### config.mk
export PLATFORM = asap7
export DESIGN_NAME = adder_arbiter
export DESIGN_NICKNAME = d
export VERILOG_FILES = /design/src/rtl/adder_arbiter.sv
export SDC_FILE = /design/constraint.sdc
export NUM_CORES = 1
export LEC_CHECK = 0
export BUFFER_PORTS_ARGS = -buffer_cell BUFx2_ASAP7_75t_R
export CAP_MARGIN = 40
export CORE_MARGIN = 3
export CORE_UTILIZATION = 36
export CORNER = BC
export DETAILED_ROUTE_END_ITERATION = 6
export GPL_TIMING_DRIVEN = 0
export PLACE_DENSITY_LB_ADDON = 0.05
export REMOVE_ABC_BUFFERS = 1
export SYNTH_ARGS = -nofsm -noshare
export SYNTH_HDL_FRONTEND = slang
export SYNTH_SLANG_ARGS = --single-unit
### constraint.sdc
# times in ps, capacitances in fF
create_clock -name clk -period 397 [get_ports clk]
set_input_delay 39.7 -clock clk [delete_from_list [all_inputs] [get_ports clk]]
set_output_delay 39.7 -clock clk [all_outputs]
set_load 5 [all_outputs]
### src/rtl/adder_arbiter.sv
// adder_arbiter: round-robin access for NUM_REQ clients to one shared 16-bit adder.
// The result is registered and uses valid/ready. Define ADDER_ARB_SAT_EN to clamp overflowing sums.
module adder_arbiter #(
  parameter  int NUM_REQ = 4,
  localparam int ID_W    = $clog2(NUM_REQ)
) (
  input  logic                    clk,
  input  logic                    rst,
  input  logic [NUM_REQ-1:0]      req,
  input  logic [NUM_REQ*16-1:0]   op_a,
  input  logic [NUM_REQ*16-1:0]   op_b,
  output logic [NUM_REQ-1:0]      gnt,
  output logic                    res_valid,
  input  logic                    res_ready,
  output logic [ID_W-1:0]         res_id,
  output logic [15:0]             res_sum,
  output logic                    res_ovf,
  output logic [7:0]              ovf_count
);

  typedef enum logic {EMPTY, FULL} state_t;

  state_t          state_q, state_d;
  logic [ID_W-1:0] rr_ptr_q, rr_ptr_d;
  logic [ID_W-1:0] res_id_q, res_id_d;
  logic [15:0]     res_sum_q, res_sum_d;
  logic            res_ovf_q, res_ovf_d;
  logic [7:0]      ovf_count_q, ovf_count_d;

  logic [15:0]     a_arr [NUM_REQ];
  logic [15:0]     b_arr [NUM_REQ];
  logic [ID_W-1:0] win_idx, cand;
  logic            found, accept, grant_en, sum_ovf;
  logic [15:0]     a_sel, b_sel, raw_sum, final_sum;

  always_comb begin
    for (int i = 0; i < NUM_REQ; i++) begin
      a_arr[i] = op_a[16*i +: 16];
      b_arr[i] = op_b[16*i +: 16];
    end
  end

  // Search upward from the last winner, wrapping; the first requester found wins.
  always_comb begin
    found   = 1'b0;
    win_idx = '0;
    cand    = '0;
    for (int off = 1; off <= NUM_REQ; off++) begin
      cand = ID_W'((int'(rr_ptr_q) + off) % NUM_REQ);
      if (!found && req[cand]) begin
        found   = 1'b1;
        win_idx = cand;
      end
    end
  end

  assign res_valid = (state_q == FULL);
  assign accept    = ~res_valid | res_ready;
  assign grant_en  = accept & found & ~rst;

  always_comb begin
    gnt = '0;
    if (grant_en) gnt[win_idx] = 1'b1;
  end

  assign a_sel   = a_arr[win_idx];
  assign b_sel   = b_arr[win_idx];
  assign raw_sum = a_sel + b_sel;
  assign sum_ovf = (a_sel[15] & b_sel[15] & ~raw_sum[15]) |
                   (~a_sel[15] & ~b_sel[15] & raw_sum[15]);

  always_comb begin
    final_sum = raw_sum;
`ifdef ADDER_ARB_SAT_EN
    if (sum_ovf) final_sum = a_sel[15] ? 16'h8000 : 16'h7FFF;
`endif
  end

  always_comb begin
    state_d     = state_q;
    rr_ptr_d    = rr_ptr_q;
    res_id_d    = res_id_q;
    res_sum_d   = res_sum_q;
    res_ovf_d   = res_ovf_q;
    ovf_count_d = ovf_count_q;

    // Count overflowing results only when the consumer takes them.
    if (res_valid && res_ready && res_ovf_q && ovf_count_q != 8'hFF)
      ovf_count_d = ovf_count_q + 8'd1;

    if (grant_en) begin
      state_d   = FULL;
      rr_ptr_d  = win_idx;
      res_id_d  = win_idx;
      res_sum_d = final_sum;
      res_ovf_d = sum_ovf;
    end else if (state_q == FULL && res_ready) begin
      state_d = EMPTY;
    end
  end

  always_ff @(posedge clk) begin
    if (rst) begin
      state_q     <= EMPTY;
      rr_ptr_q    <= ID_W'(NUM_REQ - 1);
      res_id_q    <= '0;
      res_sum_q   <= '0;
      res_ovf_q   <= 1'b0;
      ovf_count_q <= '0;
    end else begin
      state_q     <= state_d;
      rr_ptr_q    <= rr_ptr_d;
      res_id_q    <= res_id_d;
      res_sum_q   <= res_sum_d;
      res_ovf_q   <= res_ovf_d;
      ovf_count_q <= ovf_count_d;
    end
  end

  assign res_id    = res_id_q;
  assign res_sum   = res_sum_q;
  assign res_ovf   = res_ovf_q;
  assign ovf_count = ovf_count_q;

endmodule

# Word-level counts from Yosys, hierarchy flattened
# Index checks and enable logic that the tools add are counted.
[word_totals] input_bits=135 reg_bits=30 elab_cells=72 output_inout_bits=32
[op_classes] add_sub_neg=6 mux=27 bitwise_logic=14 n_lt_le_gt_ge=7 n_reduce_logical=11 eq_ne=1
[op_table] operator="16-bit binary-select mux with 2-bit select" count=2
[op_table] operator="16-bit 2-to-1 mux" count=4
[op_table] operator="16-bit adder" count=1
[op_table] operator="2-bit by 3-bit less-than comparator with 1-bit output, second input constant" count=5
[op_table] operator="1-bit 2-to-1 mux" count=11
[op_table] operator="8-bit by 1-bit adder with 8-bit output, second input constant" count=1
[op_table] operator="1-bit binary-select mux with 2-bit select" count=4
[op_table] operator="2-bit 2-to-1 mux" count=4
[op_table] operator="8-bit != test, second input constant" count=1
[op_table] operator="1-bit logical AND" count=7
[op_table] operator="1-bit bitwise AND" count=6
[op_table] operator="1-bit inverter" count=5
[op_table] operator="2-bit by 1-bit adder with 2-bit output, second input constant" count=2
[op_table] operator="2-bit adder, second input constant" count=2
[op_table] operator="4-bit 2-to-1 mux" count=1
[op_table] operator="3-bit >= comparator, second input constant" count=1
[op_table] operator="1-bit zero test" count=3
[op_table] operator="2-bit inverter with 3-bit output" count=1
[op_table] operator="1-bit demux with 2-bit select" count=1
[op_table] operator="2-bit by 1-bit >= comparator with 1-bit output, second input constant" count=1
[op_table] operator="1-bit OR" count=2
[op_table] operator="2-bit nonzero test" count=1

# Depth between registers and ports, before layout
# Gate-level depths: netlist of the first run.
[depth] word_depth=21 mapped_depth=16 ltp_nobuf=14

# Worst setup path before layout of the first run
# No wires, ideal clock.
[synth_path] kind="register -> register" from="register rr_ptr_q[1]" to="register res_sum_q[14], in the netlist res_sum[14]" t_required_ps=387.8 slack_ps=22.7 n_path_buf=2 period_less_slack_ps=374.3 setup_time_ps=9.2 arrival_ps=365.0 stages_incl_launch_ff=17 path_cell_list="DFFHQNx1 -> INVx1 -> AO21x1 -> AO32x1 -> BUFx6f -> BUFx6f -> OA211x2 -> OR4x1 -> AND2x2 -> FAx1 -> INVx1 -> MAJx2 -> MAJx2 -> AND5x1 -> OR3x2 -> AO21x1 -> AO221x1"
[synth_between] elab_chain_cells=18 elab_cells_between_ends=36 classes_between="5 x add/sub; 22 x mux; 3 x bitwise; 6 x reduce/logical"
[synth_lines] element="from (decl)" line="24" text="logic [ID_W-1:0] rr_ptr_q, rr_ptr_d;"
[synth_lines] element="from (signal assigned)" line="105" text="rr_ptr_q <= ID_W'(NUM_REQ - 1);"
[synth_lines] element="from (signal assigned)" line="112" text="rr_ptr_q <= rr_ptr_d;"
[synth_lines] element="2-bit by 1-bit adder with 2-bit output" line="49" text="cand = ID_W'((int'(rr_ptr_q) + off) % NUM_REQ);"
[synth_lines] element="1-bit binary-select mux with 2-bit select" line="50" text="if (!found && req[cand]) begin"
[synth_lines] element="1-bit 2-to-1 mux (implied by the code)" line="50"
[synth_lines] element="1-bit 2-to-1 mux" line="50"
[synth_lines] element="1-bit zero test" line="50"
[synth_lines] element="1-bit logical AND" line="50"
[synth_lines] element="1-bit 2-to-1 mux" line="50"
[synth_lines] element="1-bit zero test" line="50"
[synth_lines] element="1-bit logical AND" line="50"
[synth_lines] element="1-bit 2-to-1 mux" line="50"
[synth_lines] element="1-bit zero test" line="50"
[synth_lines] element="1-bit logical AND" line="50"
[synth_lines] element="2-bit 2-to-1 mux" line="50"
[synth_lines] element="2-bit inverter with 3-bit output (implied by the code)" line="66, 67"
[synth_lines] element="16-bit binary-select mux with 2-bit select (on tied branches)" line="66, 67"
[synth_lines] element="16-bit 2-to-1 mux (on tied branches) (2 in series)" line="66, 67"
[synth_lines] element="16-bit adder" line="68" text="assign raw_sum = a_sel + b_sel;"
[synth_lines] element="to (signal assigned)" line="114" text="res_sum_q <= res_sum_d;"
[synth_lines] element="to (decl)" line="26" text="logic [15:0] res_sum_q, res_sum_d;"
# Parallel ways exist; a longest one is shown, timed or not. The select of a mux whose other input is x is not followed.
# A chain may end at the register's enable or synchronous reset.

# Final worst setup path of the first run
[layout_path] from="register rr_ptr_q[1]" to="register res_sum_q[10], in the netlist res_sum[10]"
# The elaborated chain is that of the path after synthesis.

==> results of run 1 <==
[flip-flops by register name (all words and copies together) (netlist names)]
register   count
ovf_count      8
res_ovf        1
rr_ptr_q       2
res_valid      1
res_sum       16
res_id         2
[timing repair]
item	in CTS	in global routing
setup buffers	6	1
pin swaps	2	1
gates resized for setup	3	5
endpoints found under the setup margin	10	7
gates cloned	2	1
[Yosys cell counts, drive strengths merged, types with 3 or more instances]
library cell / count / area (um2)
AO221: 6 / 0.875
XNOR2: 14 / 2.25
OAI21: 15 / 1.75
AOI22: 3 / 0.437
MAJ: 12 / 1.57
OR3: 36 / 3.16
OA211: 45 / 5.25
INV: 42 / 1.84
OA21: 20 / 2.04
AOI211: 9 / 1.57
BUF: 43 / 3.31
OR2: 8 / 0.700
DFFHQN: 30 / 8.75
NOR2: 16 / 1.40
AND4: 35 / 3.57
AND2: 23 / 2.01
NAND2: 17 / 1.49
AO21: 42 / 3.69
OR4: 20 / 2.04
AND3: 29 / 2.54
XOR2: 12 / 1.92
[worst paths after layout]
check	slack [ps]	startpoint	to
max	10	rr_ptr_q[1]$_SDFFE_PP1P_	res_sum[10]$_SDFFE_PP0P_
min	23	res_ready	res_valid$_SDFFE_PP0P_
max reg2reg	10	rr_ptr_q[1]$_SDFFE_PP1P_	res_sum[10]$_SDFFE_PP0P_
min reg2reg	43	res_sum[3]$_SDFFE_PP0P_	res_sum[3]$_SDFFE_PP0P_
[final cells by class]
type / count / area [um2] / area share [%]
Clock buffer: 7 / 0.977 / 1.42
Sequential cell: 30 / 8.78 / 12.7
Inverter: 42 / 1.85 / 2.69
Multi-Input combinational cell: 376 / 40.4 / 58.6
Timing Repair Buffer: 180 / 14.4 / 20.9
Tap cell: 88 / 2.57 / 3.72
[power breakdown]
| part | leakage [nW] | switching, mW | internal (mW) |
|---|---|---|---|
| Clock | 0.837 | 0.0411 | 0.0639 |
| Sequential | 4.85 | 0.0199 | 0.171 |
| Combinational | 41.5 | 0.331 | 0.339 |
[metrics by stage]
stage	utilization (%)	power [mW]	instance area, um2	hold slack [ps]
6_report	47.6	0.966	68.9	23.0
5_1_grt	47.6	1.00	68.9	22.1
4_1_cts	47.4	0.971	68.7	21.6
3_5_place_dp	46.1	0.855	66.9	42.7
3_3_place_gp	45.0	0.843	65.2	42.9
2_1_floorplan	-	0.725	50.6	35.0
[worst max-delay path, stage by stage, from the launching register on]
cell and delay, ps:
DFFHQNx2 51, AND2x2 21, AO21x1 19, AO32x2 37, BUFx12f 20, OA211x2 25, OR4x2 38, FAx1 20
INVx1 13, MAJx2 22, MAJx2 23, AND5x1 19, OR3x2 31, XNOR2x2 22, OAI21x1 8
[per-layer routing]
metal  wire (um)  track usage (%)
M2           642             12.2
M3           786             11.9
M4           311             4.83
M5           176             3.55
M6             0                0
M7             0                0
[logic make-up (layout without fill, tap and decap cells)]
kind of cell,after synthesis,count (layout),share of synthesized area (%)
xor+xnor,26,26,7.74
flops,30,30,16.2
simple gates,187,187,32.1
compound gates,147,150,31.0
buf+inv,85,229,9.55
fa+ha+maj,13,13,3.30
==> results.yml, run 1 <==
worst_setup_path:
  cp-end-kind: "flop"
  arrival_ps: 415
  cp_max_fo: 30
  path_class: "reg2reg"
  worst-r2r-cell-count: 14
  worstSetupStartpointType: "flop"
  cp.required_ps: 425
floorplan:
  dieArea_um2: 332
  row_count: 44
  die_w_um: 18.2
  pin_count: 167
  floorplan.initialDensity_pct: 37.2
  die_y_um: 18.2
  core-area_um2: 145
routing:
  drt_iter0_drc: 123
  firstDrtPassIters: 4
  vias_per_cell: 7.30
  detail-route-antenna-nets: 0
  drc_errors: 0
  routed_wl_um: 1920
  wl_per_cell_um: 2.65
  vias: 5278
yosys:
  yosys_warnings: 1
  syn_area_per_cell_um2: 0.110
  syn_area_um2: 53.9
  ys_types: 33
  synthArstFlopShare_pct: 0
  synth-seq-cells: 30
  ys_seq_area_share_pct: 16.2
  ys.flop_type: "DFFHQNx1"
  syn_inst: 488
timing:
  report.final.slew_viol_count: 0
  period_needed_ps: 387
  setup_violations: 0
  final-hold-violation-count: 0
  setup_slack_ps: 9.64
  period_share_pct: 97.6
  timing.fmax_ghz: 2.58
  slew_headroom_pct: 49.4
  finClkSkew_ps: 1.82
  fin_setup_tns_ps: 0
  tightest_slew_ps: 162
  rsz0062_at_grt: "no"
global_route:
  first_global_vias: 5068
  grt_max_degree: 49
  grt_pass1_wl_um: 2750
  overflow: 0
  gr-usage-all-layers_pct: 6.57
clock_tree:
  cts.sinks: 30
  numCtsBuffers: 5
  clk_pin_slew_worst_paths_ps: 15
  insertion_delay_ps: 41
  htree_levels: 2
  cts_root_buffer: "BUFx4"
  cts_max_path_buffers: 2
  cts_tree: "built"
  holdBufCountCts: 0
power:
  ir_drop_uv: 3070
  pwr_density_cell_mw_per_mm2: 14000
  p_leak_nw: 47.2
finish:
  drive_above_1_share_pct: 52.8
  n_fill_cell: 804
  layout_commonest_cell: "BUFx2"
  syn_to_final_growth_pct: 28.0
  antenna_cells: 0
  fin_cells: 723
  finalNetCount: 771
  final_cell_mix: "BUFx2, OA211x2, AO21x1, INVx1"
placement:
  io_buffers: 166
  dp.cells: 706
  gp_congestion: 0.539
  dp_hpwl_um: 1470
  pre_cts_ws_ps: -44.5
hold_path:
  hold_path.class: "in2reg"
  holdPathStages: 3
run_status:
  outcome: "completed"
job:
  maxCapViolations: 0
Power figures use the tool's default switching activity.
==> run 2, diff against run 1 <==
- CORE_UTILIZATION: 36 -> 50
==> run 2 against run 1 <==
  * Utilization increased by 20 points
  * Register-to-register slack got worse by 4 ps
  * Clock power increased by 10%
  * Routed wire length decreased by 7.9%
  * Design area increased by 0.91%
  * Via count increased by 1.8%
  * Fmax decreased by 1.0%
  * Critical path type unchanged
==> results.yml, run 2 (same netlist as run 1, synthesis figures left out) <==
run_status:
  outcome: "completed"
routing:
  detail-route-antenna-nets: 0
  wl_per_cell_um: 2.47
  firstDrtPassIters: 4
  drt_iter0_drc: 163
  routed_wl_um: 1770
  vias: 5374
  drc_errors: 0
  vias_per_cell: 7.51
clock_tree:
  clk_pin_slew_worst_paths_ps: 24
  cts.sinks: 30
  insertion_delay_ps: 38
  cts_root_buffer: "BUFx2"
  holdBufCountCts: 0
  numCtsBuffers: 5
  cts_max_path_buffers: 2
  htree_levels: 2
  cts_tree: "built"
timing:
  period_needed_ps: 391
  report.final.slew_viol_count: 0
  period_share_pct: 98.6
  setup_slack_ps: 5.55
  final-hold-violation-count: 0
  tightest_slew_ps: 157
  finClkSkew_ps: 3.44
  timing.fmax_ghz: 2.55
  timing.hold.ws_ps: 24.7
  slew_headroom_pct: 51.0
  setup_violations: 0
  fin_setup_tns_ps: 0
power:
  p_leak_nw: 48.1
  pwr_density_cell_mw_per_mm2: 14200
  ir_drop_uv: 5900
  total_power_uw: 985
global_route:
  grt_max_degree: 49
  use_m4_pct: 6.55
  grt_use_m2_pct: 12.6
  grt_util_m3_pct: 13.3
  overflow: 0
  grt_pass1_wl_um: 2570
  first_global_vias: 5053
  busiest_layer: "M3"
  gr-usage-all-layers_pct: 7.50
worst_setup_path:
  cp.required_ps: 422
  cp-end-kind: "flop"
  cp_max_fo: 48
  path_class: "reg2reg"
  arrival_ps: 417
  worstSetupStartpointType: "flop"
finish:
  syn_to_final_growth_pct: 29.1
  antenna_cells: 0
  postLayoutCoreUtil_pct: 67.5
  fin_cells: 716
  largest_reg_flops: 16
  layout_commonest_cell: "BUFx2"
  drive_above_1_share_pct: 52.6
  final_cell_mix: "BUFx2, OA211x2, INVx1, AO21x1"
  n_fill_cell: 617
  finalNetCount: 777
  design_area_um2: 69.6
placement:
  io_buffers: 166
  dp_hpwl_um: 1410
  pre_cts_ws_ps: -42.2
  dp.cells: 693
  gp_congestion: 0.539
  placed_area_um2: 66.8
floorplan:
  die_w_um: 16.4
  core-area_um2: 103
  row_count: 37
  pin_count: 167
  floorplan.initialDensity_pct: 52.3
  die_y_um: 16.4
  dieArea_um2: 268
job:
  maxCapViolations: 0
hold_path:
  hold_path.class: "in2reg"
[run 2: layout make-up]
type	count	area, um2	area share [%]
inverters	42	1.84	2.64
multi-input cells	375	40.2	57.8
well taps	74	2.16	3.10
clock buffers	8	1.15	1.66
repair buffers	187	15.4	22.2
flip-flops and latches	30	8.76	12.6
[run 2: worst max-delay path, cell delays in order, from the launching register on]
cell and delay (ps):
DFFHQNx1 43, BUFx3 18, OA21x2 19, OA21x2 54
OA211x2 37, OR4x1 31, AND2x2 19, FAx1 15
INVx1 11, MAJx2 21, MAJx2 23, AND5x1 19
OR3x2 30, XNOR2x2 22, OAI21x1 8
[run 2: path summary, 6_finish.rpt]
path	startpoint	to	slack, ps	cells after the start
max	rr_ptr_q[1]$_SDFFE_PP1P_	res_sum[10]$_SDFFE_PP0P_	6	14
min	res_ready	res_valid$_SDFFE_PP0P_	25	3
max reg2reg	rr_ptr_q[1]$_SDFFE_PP1P_	res_sum[10]$_SDFFE_PP0P_	6	14
min reg2reg	res_sum[7]$_SDFFE_PP0P_	res_sum[7]$_SDFFE_PP0P_	43	2
[run 2: per-layer routing]
layer | part of all wire (%) | up-vias | wire [um]
M1 | - | 2105 | -
M2 | 29 | 2762 | 505
M3 | 41 | 394 | 727
M4 | 19 | 113 | 335
M5 | 11 | 0 | 198
M6 | 0 | 0 | 0
M7 | 0 | - | 0
[run 2: what timing repair did]
item	4_1_cts	5_1_grt
gates cloned	2	1
resized for setup	4	0
pin swaps	1	6
setup buffers	5	7
endpoints found under the setup margin	10	3
[run 2: report_power, final]
group / leakage, nW / switching, mW / internal (mW)
clock: 0.989 / 0.0432 / 0.0732
combinational: 42.3 / 0.331 / 0.348
sequential: 4.82 / 0.0194 / 0.170
==> run 3, diff against run 2 <==
- clock period: 397 -> 370 ps (I/O delays scaled with it)
==> run 3 against run 2 <==
  * The run now ends with setup timing unresolved
  * Count of clock-buffer cells in the layout stayed put
  * Combinational power is 12% higher
  * Clock skew is 0.31 ps higher
  * Flip-flop and latch count stayed put
  * Worst hold slack worse by 3.0 ps
  * Sequential power is 7% higher
  * Fmax is 2.1% higher
  * Sequential share of layout area is 0.25 points lower
  * Critical endpoint is now res_sum[15]$_SDFFE_PP0P_
==> results.yml, run 3 (same netlist as run 1, synthesis figures left out) <==
worst_setup_path:
  crit_path_end: "res_sum[15]$_SDFFE_PP0P_"
  cp-end-kind: "flop"
  r2r-end: "res_sum[15]$_SDFFE_PP0P_"
  arrival_ps: 420
  startpoint: "rr_ptr_q[1]$_SDFFE_PP1P_"
  worstSetupStartpointType: "flop"
  path_class: "reg2reg"
  cp_max_fo: 16
  worst-r2r-cell-count: 15
  timing.rr.start: "rr_ptr_q[1]$_SDFFE_PP1P_"
  r2r_setup_slack_ps: -13
  cp.required_ps: 406
floorplan:
  die_y_um: 16.4
  core-area_um2: 103
  pin_count: 167
  dieArea_um2: 268
  die_w_um: 16.4
  row_count: 37
  floorplan.initialDensity_pct: 52.3
routing:
  firstDrtPassIters: 4
  drt_iter0_drc: 183
  drc_errors: 0
  vias_per_cell: 7.40
  vias: 5418
  routed_wl_um: 1810
  detail-route-antenna-nets: 0
  wl_per_cell_um: 2.48
finish:
  largest_reg_flops: 16
  layout_commonest_cell: "BUFx2"
  drive_above_1_share_pct: 54.0
  syn_to_final_growth_pct: 31.8
  finalNetCount: 793
  antenna_cells: 0
  postLayoutCoreUtil_pct: 68.9
  final_cell_mix: "BUFx2, OA211x2, INVx1, AO21x1"
clock_tree:
  cts_tree: "built"
  cts.sinks: 30
  holdBufCountCts: 0
  numCtsBuffers: 5
  htree_levels: 2
  insertion_delay_ps: 38
  cts_max_path_buffers: 2
  clk_pin_slew_worst_paths_ps: 24
  cts_root_buffer: "BUFx2"
timing:
  setup_violations: 8
  final-hold-violation-count: 0
  report.final.slew_viol_count: 0
  setup_slack_ps: -13.3
  tightest_slew_ps: 158
  period_needed_ps: 383
  finClkSkew_ps: 3.75
  rsz0062_at_grt: "yes"
  period_share_pct: 104
  timing.fmax_ghz: 2.61
  fin_setup_tns_ps: -83.4
  slew_headroom_pct: 50.6
power:
  pwr_density_cell_mw_per_mm2: 15400
  p_leak_nw: 49.1
  ir_drop_uv: 6490
global_route:
  grt_max_degree: 32
  gr-usage-all-layers_pct: 7.74
  grt_pass1_wl_um: 2640
  overflow: 0
  first_global_vias: 5142
placement:
  gp_congestion: 0.539
  io_buffers: 166
  dp_hpwl_um: 1410
run_status:
  violations: "setup timing"
  outcome: "complete, but fails checks"
hold_path:
  hold_path.class: "in2reg"
job:
  maxCapViolations: 0
[run 3: cell count changes in the layout (fill, tap and decap cells not counted), sizes merged]
cell,delta
OA21,+1
BUF,+15
[run 3: worst min-delay path by stage]
stage,startpoint,end,depth (start not counted)
floorplan,rst,ovf_count[5]$_SDFFE_PP0P_,1
global placement,ovf_count[5]$_SDFFE_PP0P_,ovf_count[5]$_SDFFE_PP0P_,1
detailed placement,res_sum[7]$_SDFFE_PP0P_,res_sum[7]$_SDFFE_PP0P_,2
CTS,res_ready,res_valid$_SDFFE_PP0P_,3
global route,res_ready,res_valid$_SDFFE_PP0P_,3
finish,res_ready,res_valid$_SDFFE_PP0P_,3
[run 3: metrics by stage]
| stage | hold slack [ps] | instances | setup slack (ps) | total power, mW | instance area, um2 |
|---|---|---|---|---|---|
| after floorplan | 32.3 | 445 | -104 | 0.778 | 50.6 |
| after global placement | 42.7 | 685 | -167 | 0.895 | 64.8 |
| after detailed placement | 42.6 | 693 | -69.2 | 0.915 | 66.8 |
| after CTS | 20.4 | 724 | -10.3 | 1.08 | 70.2 |
| after global routing | 21.1 | 732 | -20.2 | 1.13 | 71.0 |
| final | 21.6 | 732 | -13.3 | 1.09 | 71.0 |
[run 3: cell type report]
class / count / area, um2
repair buffers: 202 / 16.7
inverters: 42 / 1.84
well taps: 74 / 2.16
flip-flops and latches: 30 / 8.76
clock buffers: 8 / 1.15
fillers: 615 / 32.0
multi-input cells: 376 / 40.4
[run 3: where the power goes]
group | internal (mW) | switching [mW] | total (mW)
sequential | 0.182 | 0.0203 | 0.202
combinational | 0.400 | 0.363 | 0.763
clock | 0.0785 | 0.0466 | 0.125
total | 0.660 | 0.430 | 1.09
[run 3: worst max-delay path, stage by stage, from the launching register on]
cell	delay, ps
DFFHQNx1	42
BUFx3	18
AND2x2	15
AO21x1	18
AO32x2	32
BUFx3	17
BUFx8	21
OA211x2	24
OR4x1	33
XOR2x2	31
AND4x1	21
AO221x1	22
AOI211x1	18
BUFx6f	18
OA211x2	22
AO221x1	22
[run 3: timing repair]
item                       4_1_cts  5_1_grt
gates cloned                     4        0
setup endpoints to repair       13        9
pin swaps                       13       11
resized for setup                5        2
setup buffers                   19        8
[run 3: layer usage]
layer / track usage, % / wire length [um] / share of wire (%)
M4: 6.58 / 332 / 18
M7: 0 / 0 / 0
M2: 13.0 / 520 / 29
M6: 0 / 0 / 0
M3: 13.9 / 765 / 42
M5: 5.13 / 194 / 11
